This run uses the ASAP7 PDK with modified .lib files. The gates' delay, capacitance and power values were changed, so the results differ from those of the original ASAP7. The other PDK files (.lef, .gds, wire RC) are unchanged.

$ cat src/rtl/traffic_pkg.sv
// rtl/traffic_pkg.sv - shared lane/state types and helpers for the traffic request front end
// Purpose: lane and FSM enumerations plus the lane-to-one-hot helper used by
// the request controller. No ports (package).
package traffic_pkg;

  typedef enum logic [1:0] {
    LANE_A = 2'd0,
    LANE_B = 2'd1,
    LANE_C = 2'd2,
    LANE_D = 2'd3
  } lane_t;

  typedef enum logic [1:0] {
    IDLE = 2'd0,
    REQ  = 2'd1,
    HOLD = 2'd2
  } req_state_t;

  function automatic logic [3:0] lane_onehot(input logic [1:0] lane);
    lane_onehot = 4'b0001 << lane;
  endfunction

endpackage

$ cat src/rtl/sensor_debounce.sv
// rtl/sensor_debounce.sv - per-lane sensor qualifier producing a single accept pulse
// Purpose: counts consecutive high samples of one raw sensor and fires a
// one-cycle accept event in the cycle the count reaches DEBOUNCE_CYCLES.
// Ports:
//   clk    - system clock
//   rst    - asynchronous active-low reset
//   sensor - raw sensor, synchronous to clk
//   accept - high for the one cycle whose edge completes qualification
module sensor_debounce #(
  parameter int DEBOUNCE_CYCLES = 4
) (
  input  logic clk,
  input  logic rst,
  input  logic sensor,
  output logic accept
);

  localparam int CW = $clog2(DEBOUNCE_CYCLES + 1);
  localparam logic [CW-1:0] LIMIT = CW'(DEBOUNCE_CYCLES);

  logic [CW-1:0] count;

  // Counter saturates at LIMIT so a held sensor cannot re-fire.
  always_ff @(posedge clk or negedge rst) begin
    if (!rst) begin
      count <= '0;
    end else if (!sensor) begin
      count <= '0;
    end else if (count != LIMIT) begin
      count <= count + CW'(1);
    end
  end

  // Event coincides with the edge that moves the counter onto LIMIT, so the
  // pending bit can be registered on that same edge.
  assign accept = sensor && (count == LIMIT - CW'(1));

endmodule

$ cat src/rtl/traffic_request_ctrl.sv
// rtl/traffic_request_ctrl.sv - debounced lane requests with round-robin switch_to arbitration
// Purpose: latches qualified sensor events as pending requests and issues one
// switch_to_* request at a time, held until light_en confirms the lane.
// Ports:
//   clk, rst              - clock, asynchronous active-low reset
//   sensor_a..sensor_d    - raw vehicle sensors
//   light_en[3:0]         - current green lane (one-hot, 0 = all red)
//   switch_to_a..d        - registered lane request, at most one high
//   pending[3:0]          - latched unserved requests
//   timeout_err           - one-cycle pulse when a request is abandoned
module traffic_request_ctrl
  import traffic_pkg::*;
#(
  parameter int DEBOUNCE_CYCLES  = 4,
  parameter int MIN_GREEN_CYCLES = 8,
  parameter int REQ_TIMEOUT      = 16
) (
  input  logic       clk,
  input  logic       rst,
  input  logic       sensor_a,
  input  logic       sensor_b,
  input  logic       sensor_c,
  input  logic       sensor_d,
  input  logic [3:0] light_en,
  output logic       switch_to_a,
  output logic       switch_to_b,
  output logic       switch_to_c,
  output logic       switch_to_d,
  output logic [3:0] pending,
  output logic       timeout_err
);

  localparam int TW = $clog2(REQ_TIMEOUT + 1);
  localparam int HW = $clog2(MIN_GREEN_CYCLES + 1);

  req_state_t    state, state_n;
  lane_t         sel, sel_n;
  lane_t         last, last_n;
  logic [3:0]    req_q, req_n;
  logic [3:0]    pending_n;
  logic          timeout_n;
  logic [TW-1:0] tcnt, tcnt_n;
  logic [HW-1:0] hcnt, hcnt_n;

  logic [3:0]    accept;
  logic [3:0]    green;
  logic [3:0]    cand;
  logic [3:0]    clr;
  logic          found;
  logic [1:0]    pick;
  logic [1:0]    probe;

  sensor_debounce #(.DEBOUNCE_CYCLES(DEBOUNCE_CYCLES)) u_deb_a (
    .clk(clk), .rst(rst), .sensor(sensor_a), .accept(accept[0]));
  sensor_debounce #(.DEBOUNCE_CYCLES(DEBOUNCE_CYCLES)) u_deb_b (
    .clk(clk), .rst(rst), .sensor(sensor_b), .accept(accept[1]));
  sensor_debounce #(.DEBOUNCE_CYCLES(DEBOUNCE_CYCLES)) u_deb_c (
    .clk(clk), .rst(rst), .sensor(sensor_c), .accept(accept[2]));
  sensor_debounce #(.DEBOUNCE_CYCLES(DEBOUNCE_CYCLES)) u_deb_d (
    .clk(clk), .rst(rst), .sensor(sensor_d), .accept(accept[3]));

  // Multi-hot light_en is meaningless from the controller; treat it as all red.
  assign green = ((light_en & (light_en - 4'd1)) == 4'd0) ? light_en : 4'd0;
  assign cand  = pending & ~green;

  // Round-robin search starting just after the last served lane; the
  // fourth probe wraps back onto last itself.
  always_comb begin
    found = 1'b0;
    pick  = last;
    probe = last;
    for (int k = 1; k <= 4; k++) begin
      probe = last + 2'(k);
      if (!found && cand[probe]) begin
        found = 1'b1;
        pick  = probe;
      end
    end
  end

  always_comb begin
    state_n   = state;
    sel_n     = sel;
    last_n    = last;
    req_n     = 4'd0;
    timeout_n = 1'b0;
    clr       = 4'd0;
    tcnt_n    = tcnt;
    hcnt_n    = hcnt;
    case (state)
      IDLE: begin
        clr    = green;
        tcnt_n = '0;
        hcnt_n = '0;
        if (found) begin
          sel_n   = lane_t'(pick);
          state_n = REQ;
          req_n   = lane_onehot(pick);
        end
      end
      REQ: begin
        tcnt_n = tcnt + TW'(1);
        if (green == lane_onehot(sel)) begin
          clr     = lane_onehot(sel);
          last_n  = sel;
          hcnt_n  = '0;
          state_n = HOLD;
        end else if (tcnt_n == TW'(REQ_TIMEOUT)) begin
          // Abandon but keep pending so the lane is retried after others.
          timeout_n = 1'b1;
          last_n    = sel;
          state_n   = IDLE;
        end else begin
          req_n = lane_onehot(sel);
        end
      end
      HOLD: begin
        hcnt_n = hcnt + HW'(1);
        if (hcnt_n == HW'(MIN_GREEN_CYCLES)) begin
          state_n = IDLE;
        end
      end
      default: begin
        state_n = IDLE;
      end
    endcase
    // A fresh accept in the same cycle as a clear must survive.
    pending_n = (pending & ~clr) | accept;
  end

  always_ff @(posedge clk or negedge rst) begin
    if (!rst) begin
      state       <= IDLE;
      sel         <= LANE_A;
      last        <= LANE_D;
      req_q       <= 4'd0;
      pending     <= 4'd0;
      timeout_err <= 1'b0;
      tcnt        <= '0;
      hcnt        <= '0;
    end else begin
      state       <= state_n;
      sel         <= sel_n;
      last        <= last_n;
      req_q       <= req_n;
      pending     <= pending_n;
      timeout_err <= timeout_n;
      tcnt        <= tcnt_n;
      hcnt        <= hcnt_n;
    end
  end

  assign switch_to_a = req_q[0];
  assign switch_to_b = req_q[1];
  assign switch_to_c = req_q[2];
  assign switch_to_d = req_q[3];

endmodule

$ cat config.mk
export PLATFORM = asap7
export DESIGN_NAME = traffic_request_ctrl
export DESIGN_NICKNAME = d
export VERILOG_FILES = /design/src/rtl/traffic_pkg.sv /design/src/rtl/sensor_debounce.sv /design/src/rtl/traffic_request_ctrl.sv
export SDC_FILE = /design/constraint.sdc
export NUM_CORES = 1
export LEC_CHECK = 0
export BUFFER_PORTS_ARGS = -buffer_cell BUFx2_ASAP7_75t_R
export CAP_MARGIN = 20
export CELL_PAD_IN_SITES_DETAIL_PLACEMENT = 1
export CELL_PAD_IN_SITES_GLOBAL_PLACEMENT = 1
export CORE_AREA = 1 1 10 9.3
export CORNER = TC
export CTS_CLUSTER_SIZE = 40
export DETAILED_ROUTE_END_ITERATION = 10
export DIE_AREA = 0 0 11 10.3
export PLACE_DENSITY = 0.83
export SYNTH_ARGS = -nofsm -noshare
export SYNTH_HDL_FRONTEND = slang
export SYNTH_HIERARCHICAL = 1
export SYNTH_MINIMUM_KEEP_SIZE = 0
export SYNTH_SLANG_ARGS = --single-unit
export TC_NLDM_LIB_FILES = /design/modified/asap7sc7p5t_AO_RVT_TT_nldm_211120.lib /design/modified/asap7sc7p5t_INVBUF_RVT_TT_nldm_220122.lib /design/modified/asap7sc7p5t_OA_RVT_TT_nldm_211120.lib /design/modified/asap7sc7p5t_SIMPLE_RVT_TT_nldm_211120.lib /design/modified/asap7sc7p5t_SEQ_RVT_TT_nldm_220123.lib
$ cat constraint.sdc
# times in ps, capacitances in fF
create_clock -name clk -period 840 [get_ports clk]
set_input_delay 0 -clock clk [delete_from_list [all_inputs] [get_ports clk]]
set_output_delay 0 -clock clk [all_outputs]
set_load 2 [all_outputs]
$ cat asap7_excerpts/config.mk
# Excerpt of asap7/config.mk
# The design's config.mk overrides what is set with ?=.
export DONT_USE_CELLS          = *x1p*_ASAP7* *xp*_ASAP7*
export DONT_USE_CELLS          += SDF* ICG*
export MIN_ROUTING_LAYER       ?= M2
export MIN_CLK_ROUTING_LAYER   ?= M4
export MAX_ROUTING_LAYER       ?= M7
$ cat asap7_excerpts/tech.lef
# Excerpt of asap7/lef/asap7_tech_1x_201209.lef
LAYER M2
  TYPE ROUTING ;
  DIRECTION HORIZONTAL ;
  WIDTH 0.018 ;
  PITCH 0.045 0.036 ;
END M2
LAYER M3
  TYPE ROUTING ;
  DIRECTION VERTICAL ;
  PITCH 0.036 ;
  WIDTH 0.018 ;
END M3
LAYER M4
  TYPE ROUTING ;
  DIRECTION HORIZONTAL ;
  PITCH 0.048 ;
  WIDTH 0.024 ;
END M4
LAYER M5
  TYPE ROUTING ;
  DIRECTION VERTICAL ;
  PITCH 0.048 ;
  WIDTH 0.024 ;
END M5
LAYER M6
  TYPE ROUTING ;
  DIRECTION HORIZONTAL ;
  PITCH 0.064 ;
  WIDTH 0.032 ;
END M6
LAYER M7
  TYPE ROUTING ;
  DIRECTION VERTICAL ;
  PITCH 0.064 ;
  WIDTH 0.032 ;
  TYPE ROUTING ;
  DIRECTION VERTICAL ;
END M7
# Excerpt of asap7/lef/asap7sc7p5t_28_R_1x_220121a.lef
SITE asap7sc7p5t
  CLASS CORE ;
  SIZE 0.054 BY 0.270 ;
END asap7sc7p5t
$ cat asap7_excerpts/setRC.tcl
# Excerpt of asap7/setRC.tcl
# kohm/um and fF/um, for estimates until the routed wires are extracted.
set_layer_rc -layer M2 -resistance 4.62311E-02 -capacitance 1.84542E-01
set_layer_rc -layer M3 -resistance 3.63251E-02 -capacitance 1.53955E-01
set_layer_rc -layer M4 -resistance 2.03083E-02 -capacitance 1.89434E-01
set_layer_rc -layer M5 -resistance 1.93005E-02 -capacitance 1.71593E-01
set_layer_rc -layer M6 -resistance 1.18619E-02 -capacitance 1.76146E-01
set_layer_rc -layer M7 -resistance 1.25311E-02 -capacitance 1.47030E-01
set_wire_rc -signal -resistance 3.23151E-02 -capacitance 1.73323E-01
set_wire_rc -clock -resistance 5.13971E-02 -capacitance 1.44549E-01
$ cat asap7_excerpts/modified/cells.lib
/* Modified .lib (not the original ASAP7 values) */
/* Excerpt of the modified library that the flow read. It holds, for a selection of cell families,
   the type with the most instances after synthesis of the first run. Some cells of the worst setup
   path after layout of the first run are included. Some of that path's arcs have their delay table,
   with only the index points near the path's slews and loads. Where several tables fit an arc's
   edges, the slowest sets its delay; tables that set no delay on this path are left out. Further
   tables are examples, with their first few index points only. Units and nominal conditions, the
   same in each file, are given once. Other cells, attributes and tables are omitted. */
/* /design/modified/asap7sc7p5t_AO_RVT_TT_nldm_211120.lib (modified) */
library (asap7sc7p5t_AO_RVT_TT_nldm_211120) {
  delay_model : table_lookup;
  capacitive_load_unit (1,ff);
  leakage_power_unit : "1pW";
  time_unit : "1ps";
  voltage_unit : "1V";
  input_threshold_pct_fall : 50;
  input_threshold_pct_rise : 50;
  nom_voltage : 0.7;
  output_threshold_pct_fall : 50;
  output_threshold_pct_rise : 50;
  slew_lower_threshold_pct_fall : 10;
  slew_lower_threshold_pct_rise : 10;
  slew_upper_threshold_pct_fall : 90;
  slew_upper_threshold_pct_rise : 90;
  lu_table_template (delay_template_7x7_x1) {
    variable_1 : input_net_transition;
    variable_2 : total_output_net_capacitance;
  }
  cell (AO21x1_ASAP7_75t_R) {
    area : 0.08748;
    leakage_power () {
      value : 182;
    }
    pin (Y) {
      direction : output;
      function : "(A1 * A2) + (B)";
    }
    pin (A1) {
      direction : input;
      capacitance : 0.594947;
    }
    pin (A2) {
      direction : input;
      capacitance : 0.609921;
    }
    pin (B) {
      direction : input;
      capacitance : 0.610689;
    }
  }
  cell (AOI21x1_ASAP7_75t_R) {
    area : 0.11664;
    pin (Y) {
      direction : output;
      function : "(!A1 * !B) + (!A2 * !B)";
      timing () {
        related_pin : "B";
        timing_sense : negative_unate;
        timing_type : combinational;
        when : "(A1 * !A2)";
        cell_rise (delay_template_7x7_x1) {
          index_1 ("10, 20");
          index_2 ("0.72, 1.44");
          values ( \
            "13.5172, 16.9052", \
            "17.1127, 20.6116" \
          );
        }
      }
    }
    pin (A1) {
      direction : input;
      capacitance : 1.1904;
    }
    pin (A2) {
      direction : input;
      capacitance : 1.03072;
    }
    pin (B) {
      direction : input;
      capacitance : 1.21378;
    }
  }
}
/* /design/modified/asap7sc7p5t_INVBUF_RVT_TT_nldm_220122.lib (modified) */
library (asap7sc7p5t_INVBUF_RVT_TT_nldm_211120) {
  lu_table_template (delay_template_7x7_x1) {
    variable_1 : input_net_transition;
    variable_2 : total_output_net_capacitance;
  }
  power_lut_template (power_template_7x7_x1) {
    variable_1 : input_transition_time;
    variable_2 : total_output_net_capacitance;
  }
  cell (BUFx2_ASAP7_75t_R) {
    area : 0.0729;
    leakage_power () {
      value : 304.23;
    }
    pin (Y) {
      direction : output;
      function : "A";
      timing () {
        related_pin : "A";
        timing_sense : positive_unate;
        timing_type : combinational;
        cell_rise (delay_template_7x7_x1) {
          index_1 ("5, 10");
          index_2 ("1.44, 2.88");
          values ( \
            "29.6506, 35.4558", \
            "32.7631, 38.4463" \
          );
        }
      }
    }
    pin (A) {
      direction : input;
      capacitance : 0.454137;
    }
  }
  cell (INVx1_ASAP7_75t_R) {
    area : 0.04374;
    leakage_power () {
      value : 134.036;
    }
    pin (Y) {
      direction : output;
      function : "!A";
      timing () {
        related_pin : "A";
        timing_sense : negative_unate;
        timing_type : combinational;
        cell_rise (delay_template_7x7_x1) {
          index_1 ("80, 160");
          index_2 ("5.76, 11.52");
          values ( \
            "83.109, 119.268", \
            "114.399, 162.333" \
          );
        }
      }
      internal_power () {
        related_pin : "A";
        rise_power (power_template_7x7_x1) {
          index_1 ("5, 10, 20");
          index_2 ("0.72, 1.44, 2.88");
          values ( \
            "0.133734, 0.137233, 0.139597", \
            "0.127861, 0.131162, 0.132173", \
            "0.125802, 0.127888, 0.132036" \
          );
        }
      }
    }
    pin (A) {
      direction : input;
      capacitance : 0.737714;
    }
  }
}
/* /design/modified/asap7sc7p5t_OA_RVT_TT_nldm_211120.lib (modified) */
library (asap7sc7p5t_OA_RVT_TT_nldm_211120) {
  lu_table_template (delay_template_7x7_x1) {
    variable_1 : input_net_transition;
    variable_2 : total_output_net_capacitance;
  }
  cell (OA211x2_ASAP7_75t_R) {
    area : 0.11664;
    leakage_power () {
      value : 209.149;
    }
    pin (Y) {
      direction : output;
      function : "(A1 * B * C) + (A2 * B * C)";
      timing () {
        related_pin : "B";
        timing_sense : positive_unate;
        timing_type : combinational;
        when : "(A1 * A2 * C)";
        cell_fall (delay_template_7x7_x1) {
          index_1 ("40, 80");
          index_2 ("1.44, 2.88");
          values ( \
            "52.5006, 56.8676", \
            "67.8234, 72.3115" \
          );
        }
      }
    }
    pin (A1) {
      direction : input;
      capacitance : 0.497854;
    }
    pin (A2) {
      direction : input;
      capacitance : 0.527246;
    }
    pin (B) {
      direction : input;
      capacitance : 0.401688;
    }
    pin (C) {
      direction : input;
      capacitance : 0.412543;
    }
  }
}
/* /design/modified/asap7sc7p5t_SIMPLE_RVT_TT_nldm_211120.lib (modified) */
library (asap7sc7p5t_SIMPLE_RVT_TT_nldm_211120) {
  lu_table_template (delay_template_7x7_x1) {
    variable_1 : input_net_transition;
    variable_2 : total_output_net_capacitance;
  }
  power_lut_template (power_template_7x7_x1) {
    variable_1 : input_transition_time;
    variable_2 : total_output_net_capacitance;
  }
  cell (AND2x2_ASAP7_75t_R) {
    area : 0.08748;
    pin (Y) {
      direction : output;
      function : "(A * B)";
      timing () {
        related_pin : "B";
        timing_sense : positive_unate;
        timing_type : combinational;
        cell_rise (delay_template_7x7_x1) {
          index_1 ("80, 160");
          index_2 ("2.88, 5.76");
          values ( \
            "61.4288, 71.3646", \
            "75.4785, 85.4789" \
          );
        }
      }
    }
    pin (A) {
      direction : input;
      capacitance : 0.589658;
    }
    pin (B) {
      direction : input;
      capacitance : 0.642113;
    }
  }
  cell (AND3x1_ASAP7_75t_R) {
    area : 0.08748;
    leakage_power () {
      value : 283.136;
    }
    pin (Y) {
      direction : output;
      function : "(A * B * C)";
    }
    pin (A) {
      direction : input;
      capacitance : 0.719501;
    }
    pin (B) {
      direction : input;
      capacitance : 0.674678;
    }
    pin (C) {
      direction : input;
      capacitance : 0.673794;
    }
  }
  cell (NAND2x1_ASAP7_75t_R) {
    area : 0.08748;
    leakage_power () {
      value : 208.017;
    }
    pin (Y) {
      direction : output;
      function : "(!A) + (!B)";
      timing () {
        related_pin : "B";
        timing_sense : negative_unate;
        timing_type : combinational;
        cell_fall (delay_template_7x7_x1) {
          index_1 ("20, 40");
          index_2 ("1.44, 2.88, 5.76");
          values ( \
            "21.6295, 29.2804, 42.8762", \
            "27.8837, 38.2257, 54.0453" \
          );
        }
      }
    }
    pin (A) {
      direction : input;
      capacitance : 1.13871;
    }
    pin (B) {
      direction : input;
      capacitance : 1.13888;
    }
  }
  cell (NOR2x1_ASAP7_75t_R) {
    area : 0.08748;
    leakage_power () {
      value : 206.798;
    }
    pin (Y) {
      direction : output;
      function : "(!A * !B)";
      timing () {
        related_pin : "A";
        timing_sense : negative_unate;
        timing_type : combinational;
        cell_rise (delay_template_7x7_x1) {
          index_1 ("5, 10, 20");
          index_2 ("0.72, 1.44");
          values ( \
            "9.8759, 12.8614", \
            "11.4759, 14.4849", \
            "14.0162, 17.3645" \
          );
        }
      }
    }
    pin (A) {
      direction : input;
      capacitance : 0.89121;
    }
    pin (B) {
      direction : input;
      capacitance : 0.90529;
    }
  }
  cell (OR3x1_ASAP7_75t_R) {
    area : 0.08748;
    leakage_power () {
      value : 176.828;
    }
    pin (Y) {
      direction : output;
      function : "(A) + (B) + (C)";
      timing () {
        related_pin : "A";
        timing_sense : positive_unate;
        timing_type : combinational;
        cell_rise (delay_template_7x7_x1) {
          index_1 ("5, 10");
          index_2 ("0.72, 1.44, 2.88");
          values ( \
            "17.2961, 21.2745, 28.8349", \
            "19.4745, 23.4454, 31.0177" \
          );
        }
      }
      internal_power () {
        related_pin : "C";
        rise_power (power_template_7x7_x1) {
          index_1 ("5, 10, 20");
          index_2 ("0.72, 1.44, 2.88");
          values ( \
            "0.0840406, 0.0875568, 0.0905905", \
            "0.080942, 0.0843929, 0.087977", \
            "0.0777168, 0.0804151, 0.083364" \
          );
        }
      }
    }
    pin (A) {
      direction : input;
      capacitance : 0.591509;
    }
    pin (B) {
      direction : input;
      capacitance : 0.553062;
    }
    pin (C) {
      direction : input;
      capacitance : 0.553348;
    }
  }
  cell (TIEHIx1_ASAP7_75t_R) {
    area : 0.04374;
    leakage_power () {
      value : 1.75367;
    }
    pin (H) {
      direction : output;
      function : "1";
    }
  }
  cell (XOR2x1_ASAP7_75t_R) {
    area : 0.17496;
    leakage_power () {
      value : 591.781;
    }
    pin (Y) {
      direction : output;
      function : "(A * !B) + (!A * B)";
      timing () {
        related_pin : "A";
        timing_sense : positive_unate;
        timing_type : combinational;
        when : "!B";
        cell_rise (delay_template_7x7_x1) {
          index_1 ("5, 10");
          index_2 ("0.72, 1.44, 2.88");
          values ( \
            "23.8934, 28.2758, 36.4375", \
            "26.2702, 30.5667, 38.7549" \
          );
        }
      }
    }
    pin (A) {
      direction : input;
      capacitance : 1.27596;
    }
    pin (B) {
      direction : input;
      capacitance : 1.27897;
    }
  }
}
/* /design/modified/asap7sc7p5t_SEQ_RVT_TT_nldm_220123.lib (modified) */
library (asap7sc7p5t_SEQ_RVT_TT_nldm_220123) {
  lu_table_template (delay_template_7x7) {
    variable_1 : input_net_transition;
    variable_2 : total_output_net_capacitance;
  }
  power_lut_template (passive_power_template_7x1) {
    variable_1 : input_transition_time;
  }
  cell (DFFASRHQNx1_ASAP7_75t_R) {
    area : 0.37908;
    leakage_power () {
      value : 637.707;
    }
    pin (QN) {
      direction : output;
      function : "IQN";
      timing () {
        related_pin : "CLK";
        timing_sense : non_unate;
        timing_type : rising_edge;
        cell_fall (delay_template_7x7) {
          index_1 ("40, 80, 160");
          index_2 ("2.88, 5.76, 11.52");
          values ( \
            "119.3, 139.856, 172.96", \
            "131.878, 152.44, 185.549", \
            "149.029, 169.591, 202.673" \
          );
        }
      }
    }
    pin (CLK) {
      direction : input;
      capacitance : 0.513818;
      internal_power () {
        when : "(!D * !RESETN * !SETN * !QN)";
        rise_power (passive_power_template_7x1) {
          index_1 ("5, 10, 20");
          values ( \
            "0.291045, 0.287878, 0.282559" \
          );
        }
      }
    }
    pin (D) {
      direction : input;
      capacitance : 0.623464;
    }
    pin (RESETN) {
      direction : input;
      capacitance : 0.821167;
    }
    pin (SETN) {
      direction : input;
      capacitance : 1.19819;
    }
    ff (IQN,IQNN) {
      clear : "!SETN";
      clocked_on : "CLK";
      next_state : "!D";
      preset : "!RESETN";
    }
  }
}
Results with the modified .lib:
# Yosys cells after proc, flatten, opt, wreduce, memory -nomap -nowiden
# Cells that the tools add are included.
# op_classes
addsub	10
n_lt_le_gt_ge	4
n_eq_ne	21
n_shift	2
muxes	44
bitwise	6
reduce_logical	19
# op_table
op	count
3-bit 2-to-1 mux	8
4-bit 2-to-1 mux	6
2-bit 2-to-1 mux	10
4-bit case mux with 2 select lines	2
3-bit != test (second input constant)	5
3-bit by 1-bit adder with 3-bit output (second input constant)	4
4-bit bitwise AND	3
3-bit by 2-bit equality test with 1-bit output (second input constant)	4
2-bit by 3-bit less-than comparator with 1-bit output (second input constant)	4
4-bit case mux with 3 select lines	1
1-bit 2-to-1 mux	11
5-bit case mux with 2 select lines	1
1-bit binary-select mux with 2-bit select	4
2-bit by 1-bit != test with 1-bit output (second input constant)	4
4-bit inverter	2
1-bit by 2-bit << shifter with 4-bit output (first input constant)	2
1-bit logical AND	7
2-bit != test (second input constant)	3
2-bit case mux with 3 select lines	1
2-bit AND reduction	3
5-bit by 1-bit adder with 5-bit output (second input constant)	1
5-bit equality test (second input constant)	1
2-bit adder (second input constant)	2
4-bit by 1-bit adder with 4-bit output (second input constant)	1
other kinds (13)	16
# totals
reg_bits	36
out_inout_bits	9
elab_cells	118

# Depth between registers and ports, before layout
# Gate-level depths: netlist of the first run.
# logic_depth
depth_word	21
ltp_mapped	7
mapped_depth_nobuf	6

# Hierarchy
# The synthesis of the first run kept the hierarchy.
# by_module_without_submodules
module	instances	cells_each	area_each_um2	seq_area_each_um2
traffic_request_ctrl	1	166	22.628	9.098
sensor_debounce	4	13	2.158	1.137

# Worst setup path before layout of the first run
# No wires, ideal clock.
# synth_timing
kind	register -> register
start	register state[0]
end	register last[1]
setup_time_ps	42.1
arrival_ps	348.5
required_ps	797.9
setup_slack_ps	449.4
stages_incl_launch_ff	6
period_less_slack_ps	390.6
cell_sequence	DFFASRHQNx1 -> INVx1 -> AND2x2 -> NAND2x1 -> OA211x2 -> AOI21x1
# synth_between
elab_chain_len	2
# synth_lines
element	line	source
from (decl)	traffic_request_ctrl.sv:36	req_state_t state, state_n;
from (signal assigned)	traffic_request_ctrl.sv:142	state <= state_n;
2-bit by 1-bit equality test with 1-bit output	traffic_request_ctrl.sv:90	case (state)
2-bit AND reduction (no line)	--	
to (signal assigned)	traffic_request_ctrl.sv:144	last <= last_n;
to (decl)	traffic_request_ctrl.sv:38	lane_t last, last_n;
# Every way passes these cells.
# A chain may end at the register's enable or synchronous reset.

# Worst setup path in the final report of the first run
# layout_timing
start	register state[0]
end	register last[0]
# Same word-level chain as after synthesis.

# Use of the excerpt's cells after synthesis of the first run
# synth_cells_by_type
cell_type	count	area_um2
DFFASRHQNx1	36	13.647
INVx1	25	1.094
OR3x1	14	1.225
NAND2x1	12	1.050
AO21x1	11	0.962
OA211x2	9	1.050
AND3x1	7	0.612
NOR2x1	7	0.612
AND2x2	6	0.525
TIEHIx1	5	0.219
XOR2x1	4	0.700
AOI21x1	4	0.467
BUFx2	3	0.219
other types (23)	75	8.879
all cells	218	31.260

# Slew, load and delay along the final worst setup path of the first run
# Loads are pin plus wire capacitance. Wire resistance can move a delay away from a plain table lookup.
# layout_launch
kind	register -> register
launch_clock_arrival_ps	95.5
# layout_arcs
cell_type	arc	edge_in_out	wire_delay_in_ps	in_slew_ps	load_fF	cell_delay_ps
DFFASRHQNx1	CLK to QN	rise to fall	0.0	63.3	11.12	176.6
INVx1	A to Y	fall to rise	2.1	145.6	7.23	120.3
AND2x2	B to Y	rise to rise	0.2	148.9	3.28	74.9
NAND2x1	B to Y	rise to fall	0.2	35.4	3.25	38.0
OA211x2	B to Y	fall to fall	0.2	47.9	1.26	55.0
AOI21x1	B to Y	fall to rise	0.1	18.1	0.78	16.7
# layout_capture
arrival_ps	579.8
required_ps	910.0
setup_slack_ps	330.2

Results with the modified .lib:
==> out/metrics.yaml, run 1 <==
synth_comb_area_leader: "simple AND/OR/NAND/NOR gates"
fin_tns_setup_ps: 0
yosys_warnings: 36
root_buffer: "BUFx2"
syn_area_per_cell_sq_um: 0.143
top_layer: "M5"
clkSinkCount: 36
final_area_sq_um: 37.0
place_inst: 319
htreeDepth: 2
fin_nets: 296
grt_pass1_wl_um: 984
final_layout_size_suffix_gt1_share_pct: 36.2
synthCells: 218
synth_area_leaders: "DFFASRHQNx1 (44%), OR3x1 (3.9%), INVx1 (3.5%)"
hold_path_startpoint: "light_en[2]"
die_height_um: 10.3
cp-end-kind: "flip-flop"
ant_nets: 0
path_clk_slew_ps: 67
vias_per_cell: 6.37
max_stage_delay_ps: 177
n_antenna_cell: 0
core_sq_um: 72.6
synthArstFlopShare_pct: 100
firstDrtPassIters: 2
clock_path_buffers: 2
synth_compound_area_share_pct: 22.1
synth_top_area_share_pct: 43.7
setup_violations: 0
tightest_slew_ps: 209
io_pins: 19
num_vias: 2209
outcome: "completed"
routedWlPerCell_um: 1.71
wl_m2_um: 236
ys_seq_area_share_pct: 43.7
timing.max_cap.violations: 0
synth_cell_type_count: 36
path_delay_family: "flip-flops"
crit_path_cell_trace: "INVx1 -> AND2x2 -> NAND2x1 -> OA211x2 -> AOI21x1"
slowest_stage: "DFFASRHQNx1"
drt-total-wl_um: 592
leakagePower_nw: 51.3
synth_most_common_cell: "DFFASRHQNx1"
yosys.area_share.simple_pct: 22.7
synth.top_cells.by_count: "DFFASRHQNx1 (36), INVx1 (25), OR3x1 (14)"
clk_latency_ps: 98
gp_routability_congestion: 0.526
hold_end: "pending[2]"
synth_seq_cells: 36
criticalPathCategory: "reg2reg"
final_cells: 347
drc: 0
rsz0062_at_grt: "no"
syn2layout_area_growth_pct: 18.3
grt_pass1_vias: 2070
rows: 30
max-vdd-ir-drop_mv: 1.93
critPathRequiredTime_ps: 910
skew_ps: 9.21
synth_top_area_cell: "DFFASRHQNx1"
synth_fa_ha_area_share_pct: 0
start_util_pct: 43.1
hpwl_um: 424
numCtsBuffers: 5
cts_tree: "done"
cp-startpoint: "state[0]"
power_density_nw_per_um2: 5710
hold_path_class: "in2reg"
finalHoldViolCount: 0
dieArea_sq_um: 113
overflow: 0
die_w_um: 11
finalWorstSetupSlack_ps: 330
dp_slack_ps: 346
numPortBuffers: 18
p_total_mw: 0.211
fin_crit_sh_pct: 60.7
relSlewSlack_pct: 34.8
grt_max_degree: 37
placed_area_sq_um: 34.8
min_period_ps: 510
start_kind: "flip-flop"
worst_r2r_endpoint: "last[0]"
rr_startpoint: "state[0]"
grt_util_all_layers_pct: 6.68
ys.flop_type: "DFFASRHQNx1"
synthXorXnorAreaFrac_pct: 2.75
fmaxAchievable_mhz: 1960
slew_violations: 0
wl_m3_um: 299
synth_area_sq_um: 31.3
holdPathStages: 4
wl_m4_um: 38
regToRegSetupSlack_ps: 330
crit_fanout: 13
cts_setup_buffers: 0
worstPathArrival_ps: 580
cp_num_buf_inv: 1
r2r_cells: 5
drtIter0Drc: 57
[kinds of logic (layout without fill, tap and decap cells)]
logic type                count (synthesis)  after routing
xor gates and xnor gates                  5              5
buffers and inverters                    43             81
DFF                                      36             36
AOI/OAI and AO/OA                        57             57
and+or+nand+nor                          72             72
other                                     5             36
[registers in the layout, indices dropped and copies added, names as in the netlist]
signal / count
tcnt: 5
state: 2
timeout_err: 1
req_q: 4
pending: 4
last: 2
u_deb_d/count: 3
hcnt: 4
u_deb_c/count: 3
sel: 2
u_deb_b/count: 3
u_deb_a/count: 3
[worst min-delay path: cells and delay by family]
kind	cells	cell delay [ps]
simple gates	2	81
buf+inv	1	37
compound gates	1	23
[layer usage]
layer	vias to the layer above	track usage (%)
M2	1245	15.3
M6	0	0
M4	16	1.87
M7	-	0
M1	839	-
M5	0	2.07
M3	109	13.4
[stage by stage]
step           hold slack [ps]  utilization [%]
2_1_floorplan            -40.8                -
3_3_place_gp              51.7             48.0
3_5_place_dp              52.9             48.0
4_1_cts                   4.72             50.9
5_1_grt                   4.48             50.9
6_report                  5.23             50.9
[cell type report]
class                   instances  area (sq um)
tie cells                      36          1.57
repair buffers                 39          2.86
flip-flops and latches         36          13.6
clock buffers                   6         0.569
fillers                       521          35.6
inverters                      34          1.62
clock inverters                 2         0.117
multi-input cells             134          14.9
well taps                      60          1.75
[worst max path at each step]
stage / to / depth (start not counted)
finish: last[0] / 5
global route: pending[0] / 4
CTS: last[0] / 5
detailed placement: last[0] / 5
global placement: last[0] / 5
floorplan: last[1] / 5
[report_power, final]
part | switching (mW) | internal, mW | leakage (nW)
Combinational | 0.0499 | 0.0453 | 36.6
Sequential | 0.0220 | 0.0653 | 12.9
Clock | 0.0186 | 0.0100 | 1.71
[timing repair]
item,in CTS,in global routing
endpoints found under the setup margin,0,0
resized for setup,0,0
hold endpoints to repair,53,0
hold buffers,20,0
[layout by cell type (no fill, tap or decap), types with 7 or more instances in the layout]
| cell | count |
|---|---|
| AND3x1 | 7 |
| NAND2x1 | 12 |
| OA211x2 | 9 |
| DFFASRHQNx1 | 36 |
| OAI21x1 | 9 |
| INVx2 | 11 |
| NOR2x1 | 7 |
| OR3x1 | 14 |
| INVx1 | 25 |
| OA21x2 | 8 |
| AO21x1 | 11 |
| BUFx2 | 43 |
| TIEHIx1 | 36 |
No activity file was read; power rests on OpenSTA's default activity.
==> run 2: changes to the inputs <==
--- a/config.mk
+++ b/config.mk
@@ -5,16 +5,17 @@
 export SDC_FILE = /design/constraint.sdc
 export NUM_CORES = 1
 export LEC_CHECK = 0
+export ABC_AREA = 1
 export BUFFER_PORTS_ARGS = -buffer_cell BUFx2_ASAP7_75t_R
 export CAP_MARGIN = 20
 export CELL_PAD_IN_SITES_DETAIL_PLACEMENT = 1
 export CELL_PAD_IN_SITES_GLOBAL_PLACEMENT = 1
-export CORE_AREA = 1 1 10 9.3
+export CORE_AREA = 1 1 10.7 9.9
 export CORNER = TC
 export CTS_CLUSTER_SIZE = 40
 export DETAILED_ROUTE_END_ITERATION = 10
-export DIE_AREA = 0 0 11 10.3
-export PLACE_DENSITY = 0.83
+export DIE_AREA = 0 0 11.7 10.9
+export PLACE_DENSITY = 0.85
 export SYNTH_ARGS = -nofsm -noshare
 export SYNTH_HDL_FRONTEND = slang
 export SYNTH_HIERARCHICAL = 1
==> constraint.sdc (replaced) <==
# times in ps, capacitances in fF
create_clock -name clk -period 460 [get_ports clk]
set_input_delay 0 -clock clk [delete_from_list [all_inputs] [get_ports clk]]
set_output_delay 0 -clock clk [all_outputs]
set_load 2 [all_outputs]
Results with the modified .lib:
==> out/metrics.yaml, run 2 <==
outcome: "completed"
fin_nets: 369  # +25%
die_height_um: 10.9  # +5.8%
multi_input_area_sq_um: 18.5  # +24%
p_int_mw: 0.274  # +130%
clkSinkCount: 36  # unchanged
vias_per_cell: 5.71  # -10%
crit_path_cell_trace: "INVx2 -> NOR2x1 -> INVx2 -> XOR2x2 -> OA21x2 -> AND2x2 -> NOR2x1 -> OAI21x1 -> NOR2x1 -> INVx1 -> OAI21x1"
dieArea_sq_um: 128  # +13%
setup_violations: 0  # unchanged
ys_seq_area_share_pct: 38.1  # -5.5 points
pwr-share-comb_pct: 62.9  # +18 points
seq_power_share_pct: 26.8  # -14 points
wl_m4_um: 31  # -18%
crit_fanout: 6  # -7
cp_num_buf_inv: 3  # +2
yosys_warnings: 36  # unchanged
syn2layout_area_growth_pct: 21.1
synth_area_leaders: "DFFASRHQNx1 (38%), NOR2x1 (11%), OAI21x1 (6.8%)"
leakagePower_nw: 60.9  # +19%
synth_cell_type_count: 29  # -19%
utilization_pct: 51.9  # +0.94 points
numCtsBuffers: 5  # unchanged
ant_nets: 0  # unchanged
timing.max_cap.violations: 0  # unchanged
skew_ps: 9.80  # +0.584 ps
largest-register: "tcnt"
tightest_slew_ps: 148  # -60.5 ps
fmaxAchievable_mhz: 2220  # +13%
rows: 32  # +6.7%
sw_frac_of_total_pct: 48.5  # +5.6 points
synthCells: 272  # +25%
die_w_um: 11.7  # +6.4%
slew_violations: 0  # unchanged
grt_max_degree: 21  # -43%
wl_m2_um: 267  # +13%
start_kind: "flip-flop"
synth_area_sq_um: 35.8  # +15%
clock_path_buffers: 2  # unchanged
gp_routability_congestion: 0.555  # +5.5%
critPathRequiredTime_ps: 531  # -379 ps
synth.top_cells.by_count: "NOR2x1 (46), INVx1 (40), DFFASRHQNx1 (36)"
relSlewSlack_pct: 53.7  # +19 points
path_clk_slew_ps: 68  # about the same
finalHoldViolCount: 0  # unchanged
io_pins: 19  # unchanged
cp_common_cell: "NOR2x1"
final_layout_size_suffix_gt1_share_pct: 34.2  # -2.1 points
routedWlPerCell_um: 1.52  # -11%
synth_most_common_cell: "NOR2x1"
path_delay_family: "flip-flops"
start_util_pct: 42.9  # -0.19 points
synth_top_area_cell: "DFFASRHQNx1"
syn_area_per_cell_sq_um: 0.132  # -8.2%
hold_path_startpoint: "sensor_a"
fin_tns_setup_ps: 0  # unchanged
hold_end: "u_deb_a/count[0]"
drtIter0Drc: 21  # -63%
ys.flop_type: "DFFASRHQNx1"
worst_r2r_endpoint: "req_q[1]"
drt-total-wl_um: 643  # +8.6%
clock_power_share_pct: 10.2  # -3.4 points
synth_seq_cells: 36  # unchanged
largest_reg_flops: 5  # unchanged
grt_util_all_layers_pct: 6.48  # -0.20 points
switchingPower_mw: 0.258  # +190%
num_vias: 2421  # +9.6%
holdPathStages: 4  # unchanged
nFillCells: 614  # +18%
grt_pass1_vias: 2448  # +18%
numPortBuffers: 18  # unchanged
criticalPathCategory: "reg2reg"
wl_m3_um: 332  # +11%
drc: 0  # unchanged
power_density_nw_per_um2: 12300  # +120%
hold_path_class: "in2reg"
root_buffer: "BUFx2"
min_period_ps: 450  # -59.7 ps
firstDrtPassIters: 3  # +1
layout_commonest_cell: "BUFx2"
regToRegSetupSlack_ps: 10  # -320 ps
grt_pass1_wl_um: 1090  # +11%
synth_top_area_share_pct: 38.1  # -5.5 points
htreeDepth: 2  # unchanged
rsz0062_at_grt: "no"
cts_tree: "done"
r2r_cells: 11  # +6
worstPathArrival_ps: 521  # -59 ps
seq_area_sq_um: 13.6  # unchanged
hpwl_um: 521  # +23%
max_stage_delay_ps: 149  # -28 ps
overflow: 0  # unchanged
core_sq_um: 83.5  # +15%
layout_common_cells: "BUFx2 (47), NOR2x1 (46), INVx1 (40)"
clk_latency_ps: 98  # about the same
n_antenna_cell: 0  # unchanged
rr_startpoint: "sel[0]"
slowest_stage: "DFFASRHQNx1"
fin_crit_sh_pct: 97.8  # +37 points
max-vdd-ir-drop_mv: 3.51  # +82%
cp-end-kind: "flip-flop"
synthArstFlopShare_pct: 100  # unchanged
==> run 2: power by group through the flow <==
stage | logic (mW) | clock network [mW] | registers, mW
after global routing | 0.353 | 0.0583 | 0.145
after global placement | 0.327 | 0 | 0.146
after CTS | 0.334 | 0.0554 | 0.143
after floorplan | 0.286 | 0 | 0.142
after detailed placement | 0.331 | 0 | 0.146
final | 0.335 | 0.0544 | 0.143
==> run 2: repair_timing <==
| item | CTS | global route |
|---|---|---|
| resized for setup | 0 | 0 |
| endpoints found under the hold margin | 32 | 3 |
| hold buffers | 21 | 3 |
| setup endpoints to repair | 0 | 3 |
| setup buffers | 0 | 1 |
==> run 2: worst min-delay path: stages <==
cell and delay, ps:
BUFx2 25, BUFx2 32, BUFx2 39, OA211x2 44
==> run 2: worst max path at each step <==
stage / from / end / slack, ps / cells after the start
final: sel[0] / req_q[1] / 10 / 11
after global routing: sel[0] / req_q[2] / 0.2 / 11
after CTS: sel[0] / req_q[1] / 10 / 11
after detailed placement: sel[0] / req_q[1] / 16 / 11
after global placement: sel[0] / req_q[1] / 26 / 11
after floorplan: last[0] / req_q[2] / 32 / 10
==> run 2: cell families after synthesis <==
logic type / after synthesis / share of synthesized area [%]
AOI/OAI and AO/OA: 68 / 20.7
buffers and inverters: 64 / 9.61
DFF: 36 / 38.1
and+or+nand+nor: 93 / 28.2
xor gates and xnor gates: 6 / 2.73
other: 5 / 0.611
==> run 2: area by class of cell <==
type	instances	area share, %
clock buffer	6	1.31
clock inverter	2	0.370
inverter	61	7.13
multi-input combinational	167	42.7
sequential	36	31.5
tap	64	4.31
tie	36	3.63
timing repair buffer	52	9.08
==> run 2: per-stage QoR <==
step	hold slack, ps	cells	power [mW]	setup slack, ps	cell area, sq um
final	4.28	424	0.532	9.94	43.3
after global routing	1.29	424	0.556	0.173	43.3
after CTS	0.126	420	0.533	9.93	43.0
after detailed placement	22.2	391	0.477	16.3	40.8
after global placement	22.1	391	0.473	26.5	40.8
after floorplan	-40.8	303	0.428	32.2	37.1
==> run 2: per-layer routing <==
| metal | track usage [%] | vias up | share of wire [%] |
|---|---|---|---|
| M4 | 1.49 | 14 | 4.8 |
| M6 | 0 | 0 | 0 |
| M5 | 1.28 | 0 | 1.9 |
| M7 | 0 | - | 0 |
| M3 | 13.6 | 70 | 52 |
| M1 | - | 975 | - |
| M2 | 15.0 | 1362 | 42 |
==> run 3: changes to the inputs <==
--- a/config.mk
+++ b/config.mk
@@ -15,7 +15,8 @@
 export CTS_CLUSTER_SIZE = 40
 export DETAILED_ROUTE_END_ITERATION = 10
 export DIE_AREA = 0 0 11.7 10.9
-export PLACE_DENSITY = 0.85
+export MAX_ROUTING_LAYER = M5
+export PLACE_DENSITY = 0.83
 export SYNTH_ARGS = -nofsm -noshare
 export SYNTH_HDL_FRONTEND = slang
 export SYNTH_HIERARCHICAL = 1
==> constraint.sdc (replaced) <==
# times in ps, capacitances in fF
create_clock -name clk -period 480 [get_ports clk]
set_input_delay 0 -clock clk [delete_from_list [all_inputs] [get_ports clk]]
set_output_delay 0 -clock clk [all_outputs]
set_load 2 [all_outputs]
Results with the modified .lib:
==> out/metrics.yaml, run 3 (synthesis results as in run 2) <==
clock_power_share_pct: 9.1  # -1.1 points
start_util_pct: 42.9  # unchanged
routedWlPerCell_um: 1.51  # -0.39%
ant_nets: 0  # unchanged
drt-total-wl_um: 639  # -0.62%
dp_slack_ps: -1.27  # -17.5 ps
layout_common_cells: "BUFx2 (47), NOR2x1 (46), INVx1 (40)"
p_int_mw: 0.256  # -6.5%
drc: 0  # unchanged
skew_ps: 10.2  # +0.401 ps
tightest_slew_ps: 138  # -10.6 ps
largest_reg_flops: 5  # unchanged
rsz0062_at_grt: "no"
htreeDepth: 2  # unchanged
numPortBuffers: 18  # unchanged
largest-register: "tcnt"
vias_per_cell: 5.61  # -1.8%
pwr-share-comb_pct: 63.4  # +0.5 points
num_vias: 2371  # -2.1%
cp-end-kind: "flip-flop"
path_clk_slew_ps: 70  # +2 ps
leakagePower_nw: 60.6  # -0.56%
max-vdd-ir-drop_mv: 4.41  # +26%
wl_m2_um: 251  # -6.0%
clk_latency_ps: 99  # about the same
timing.max_cap.violations: 0  # unchanged
io_pins: 19  # unchanged
rr_startpoint: "sel[0]"
wl_m3_um: 351  # +5.7%
core_sq_um: 83.5  # unchanged
sw_frac_of_total_pct: 49.0  # +0.56 points
syn2layout_area_growth_pct: 20.7
relSlewSlack_pct: 57.0  # +3.3 points
firstDrtPassIters: 2  # -1
clock_path_buffers: 2  # unchanged
hpwl_um: 515  # -1.1%
root_buffer: "BUFx2"
dieArea_sq_um: 128  # unchanged
top_layer: "M5"
finalWorstSetupSlack_ps: 12.3  # +2.36 ps
wl_m4_um: 28  # -9.7%
regToRegSetupSlack_ps: 12  # +2 ps
holdPathStages: 4  # unchanged
clkSinkCount: 36  # unchanged
switchingPower_mw: 0.246  # -4.4%
hold_end: "u_deb_a/count[0]"
final_layout_size_suffix_gt1_share_pct: 34.3  # +0.095 points
min_period_ps: 468  # +17.6 ps
slew_violations: 0  # unchanged
power_density_nw_per_um2: 11600  # -5.3%
grt_max_degree: 21  # unchanged
cts_tree: "done"
numCtsBuffers: 5  # unchanged
final_area_sq_um: 43.2  # -0.27%
grt_pass1_wl_um: 1080  # -0.92%
overflow: 0  # unchanged
die_w_um: 11.7  # unchanged
critPathRequiredTime_ps: 550  # +19 ps
r2r_cells: 11  # unchanged
fin_nets: 368  # -0.27%
fin_crit_sh_pct: 97.4  # -0.40 points
whs_ps: 6.54  # +2.26 ps
p_total_mw: 0.503  # -5.5%
setup_violations: 0  # unchanged
outcome: "completed"
crit_fanout: 6  # unchanged
hold_path_class: "in2reg"
rows: 32  # unchanged
gp_routability_congestion: 0.583  # +5.0%
placed_area_sq_um: 40.6  # -0.43%
criticalPathCategory: "reg2reg"
drtIter0Drc: 32  # +52%
finalHoldViolCount: 0  # unchanged
seq_power_share_pct: 27.4  # +0.6 points
grt_util_all_layers_pct: 8.36  # +1.9 points
start_kind: "flip-flop"
fmaxAchievable_mhz: 2140  # -3.8%
grt_pass1_vias: 2417  # -1.3%
worst_r2r_endpoint: "req_q[2]"
die_height_um: 10.9  # unchanged
layout_commonest_cell: "BUFx2"
n_antenna_cell: 0  # unchanged
hold_path_startpoint: "sensor_a"
fin_tns_setup_ps: 0  # unchanged
worstPathArrival_ps: 538  # +17 ps
[run 3: cell count changes in the layout (fill, tap and decap cells not counted), sizes merged]
cell	change
BUF	-2
INV	+1
[run 3: power by group through the flow]
stage               combinational, mW  sequential, mW  clock (mW)
floorplan                       0.274           0.136           0
global placement                0.307           0.142           0
detailed placement              0.310           0.143           0
CTS                             0.315           0.139      0.0469
global route                    0.336           0.140      0.0497
finish                          0.319           0.138      0.0460
[run 3: worst max-delay path, stage by stage, from the launching register on]
cell and delay, ps:
DFFASRHQNx1 156, INVx2 30, NOR2x1 25, INVx2 22, XOR2x2 41, OA21x2 22
AND2x2 35, NOR2x1 18, OAI21x1 32, NOR2x1 20, INVx1 22, OAI21x1 12
[run 3: worst max-delay path by stage]
stage                 start       end  slack [ps]  cells after the start
detailed placement  last[0]  req_q[1]          -1                     10
global route         sel[0]  req_q[2]           1                     11
floorplan           last[0]  req_q[2]          52                     10
finish               sel[0]  req_q[2]          12                     11
CTS                  sel[1]  req_q[2]           2                     11
global placement     sel[1]  req_q[0]          13                     11
[run 3: final cells by class]
| class | instances | area [sq um] |
|---|---|---|
| Clock buffer | 5 | 0.365 |
| Clock inverter | 3 | 0.219 |
| Fill cell | 591 | 40.3 |
| Inverter | 61 | 3.09 |
| Multi-Input combinational cell | 167 | 18.5 |
| Sequential cell | 36 | 13.6 |
| Tap cell | 64 | 1.87 |
| Tie cell | 36 | 1.57 |
| Timing Repair Buffer | 51 | 3.91 |
[run 3: metal layers]
layer	vias to the layer above	track usage, %
M1	973	-
M2	1312	13.9
M3	69	14.4
M4	17	1.58
M5	0	0.963
M6	0	-
M7	-	-
[run 3: metrics by stage]
stage	util, %	instances
3_5_place_dp	48.6	389
5_1_grt	51.7	423
6_report	51.7	423
3_3_place_gp	48.6	389
2_1_floorplan	-	303
4_1_cts	51.3	420
[run 3: repair_timing]
action	in CTS	in global routing
hold buffers	22	2
gates resized for setup	0	1
endpoints found under the hold margin	32	2
endpoints found under the setup margin	4	4
setup buffers	1	1
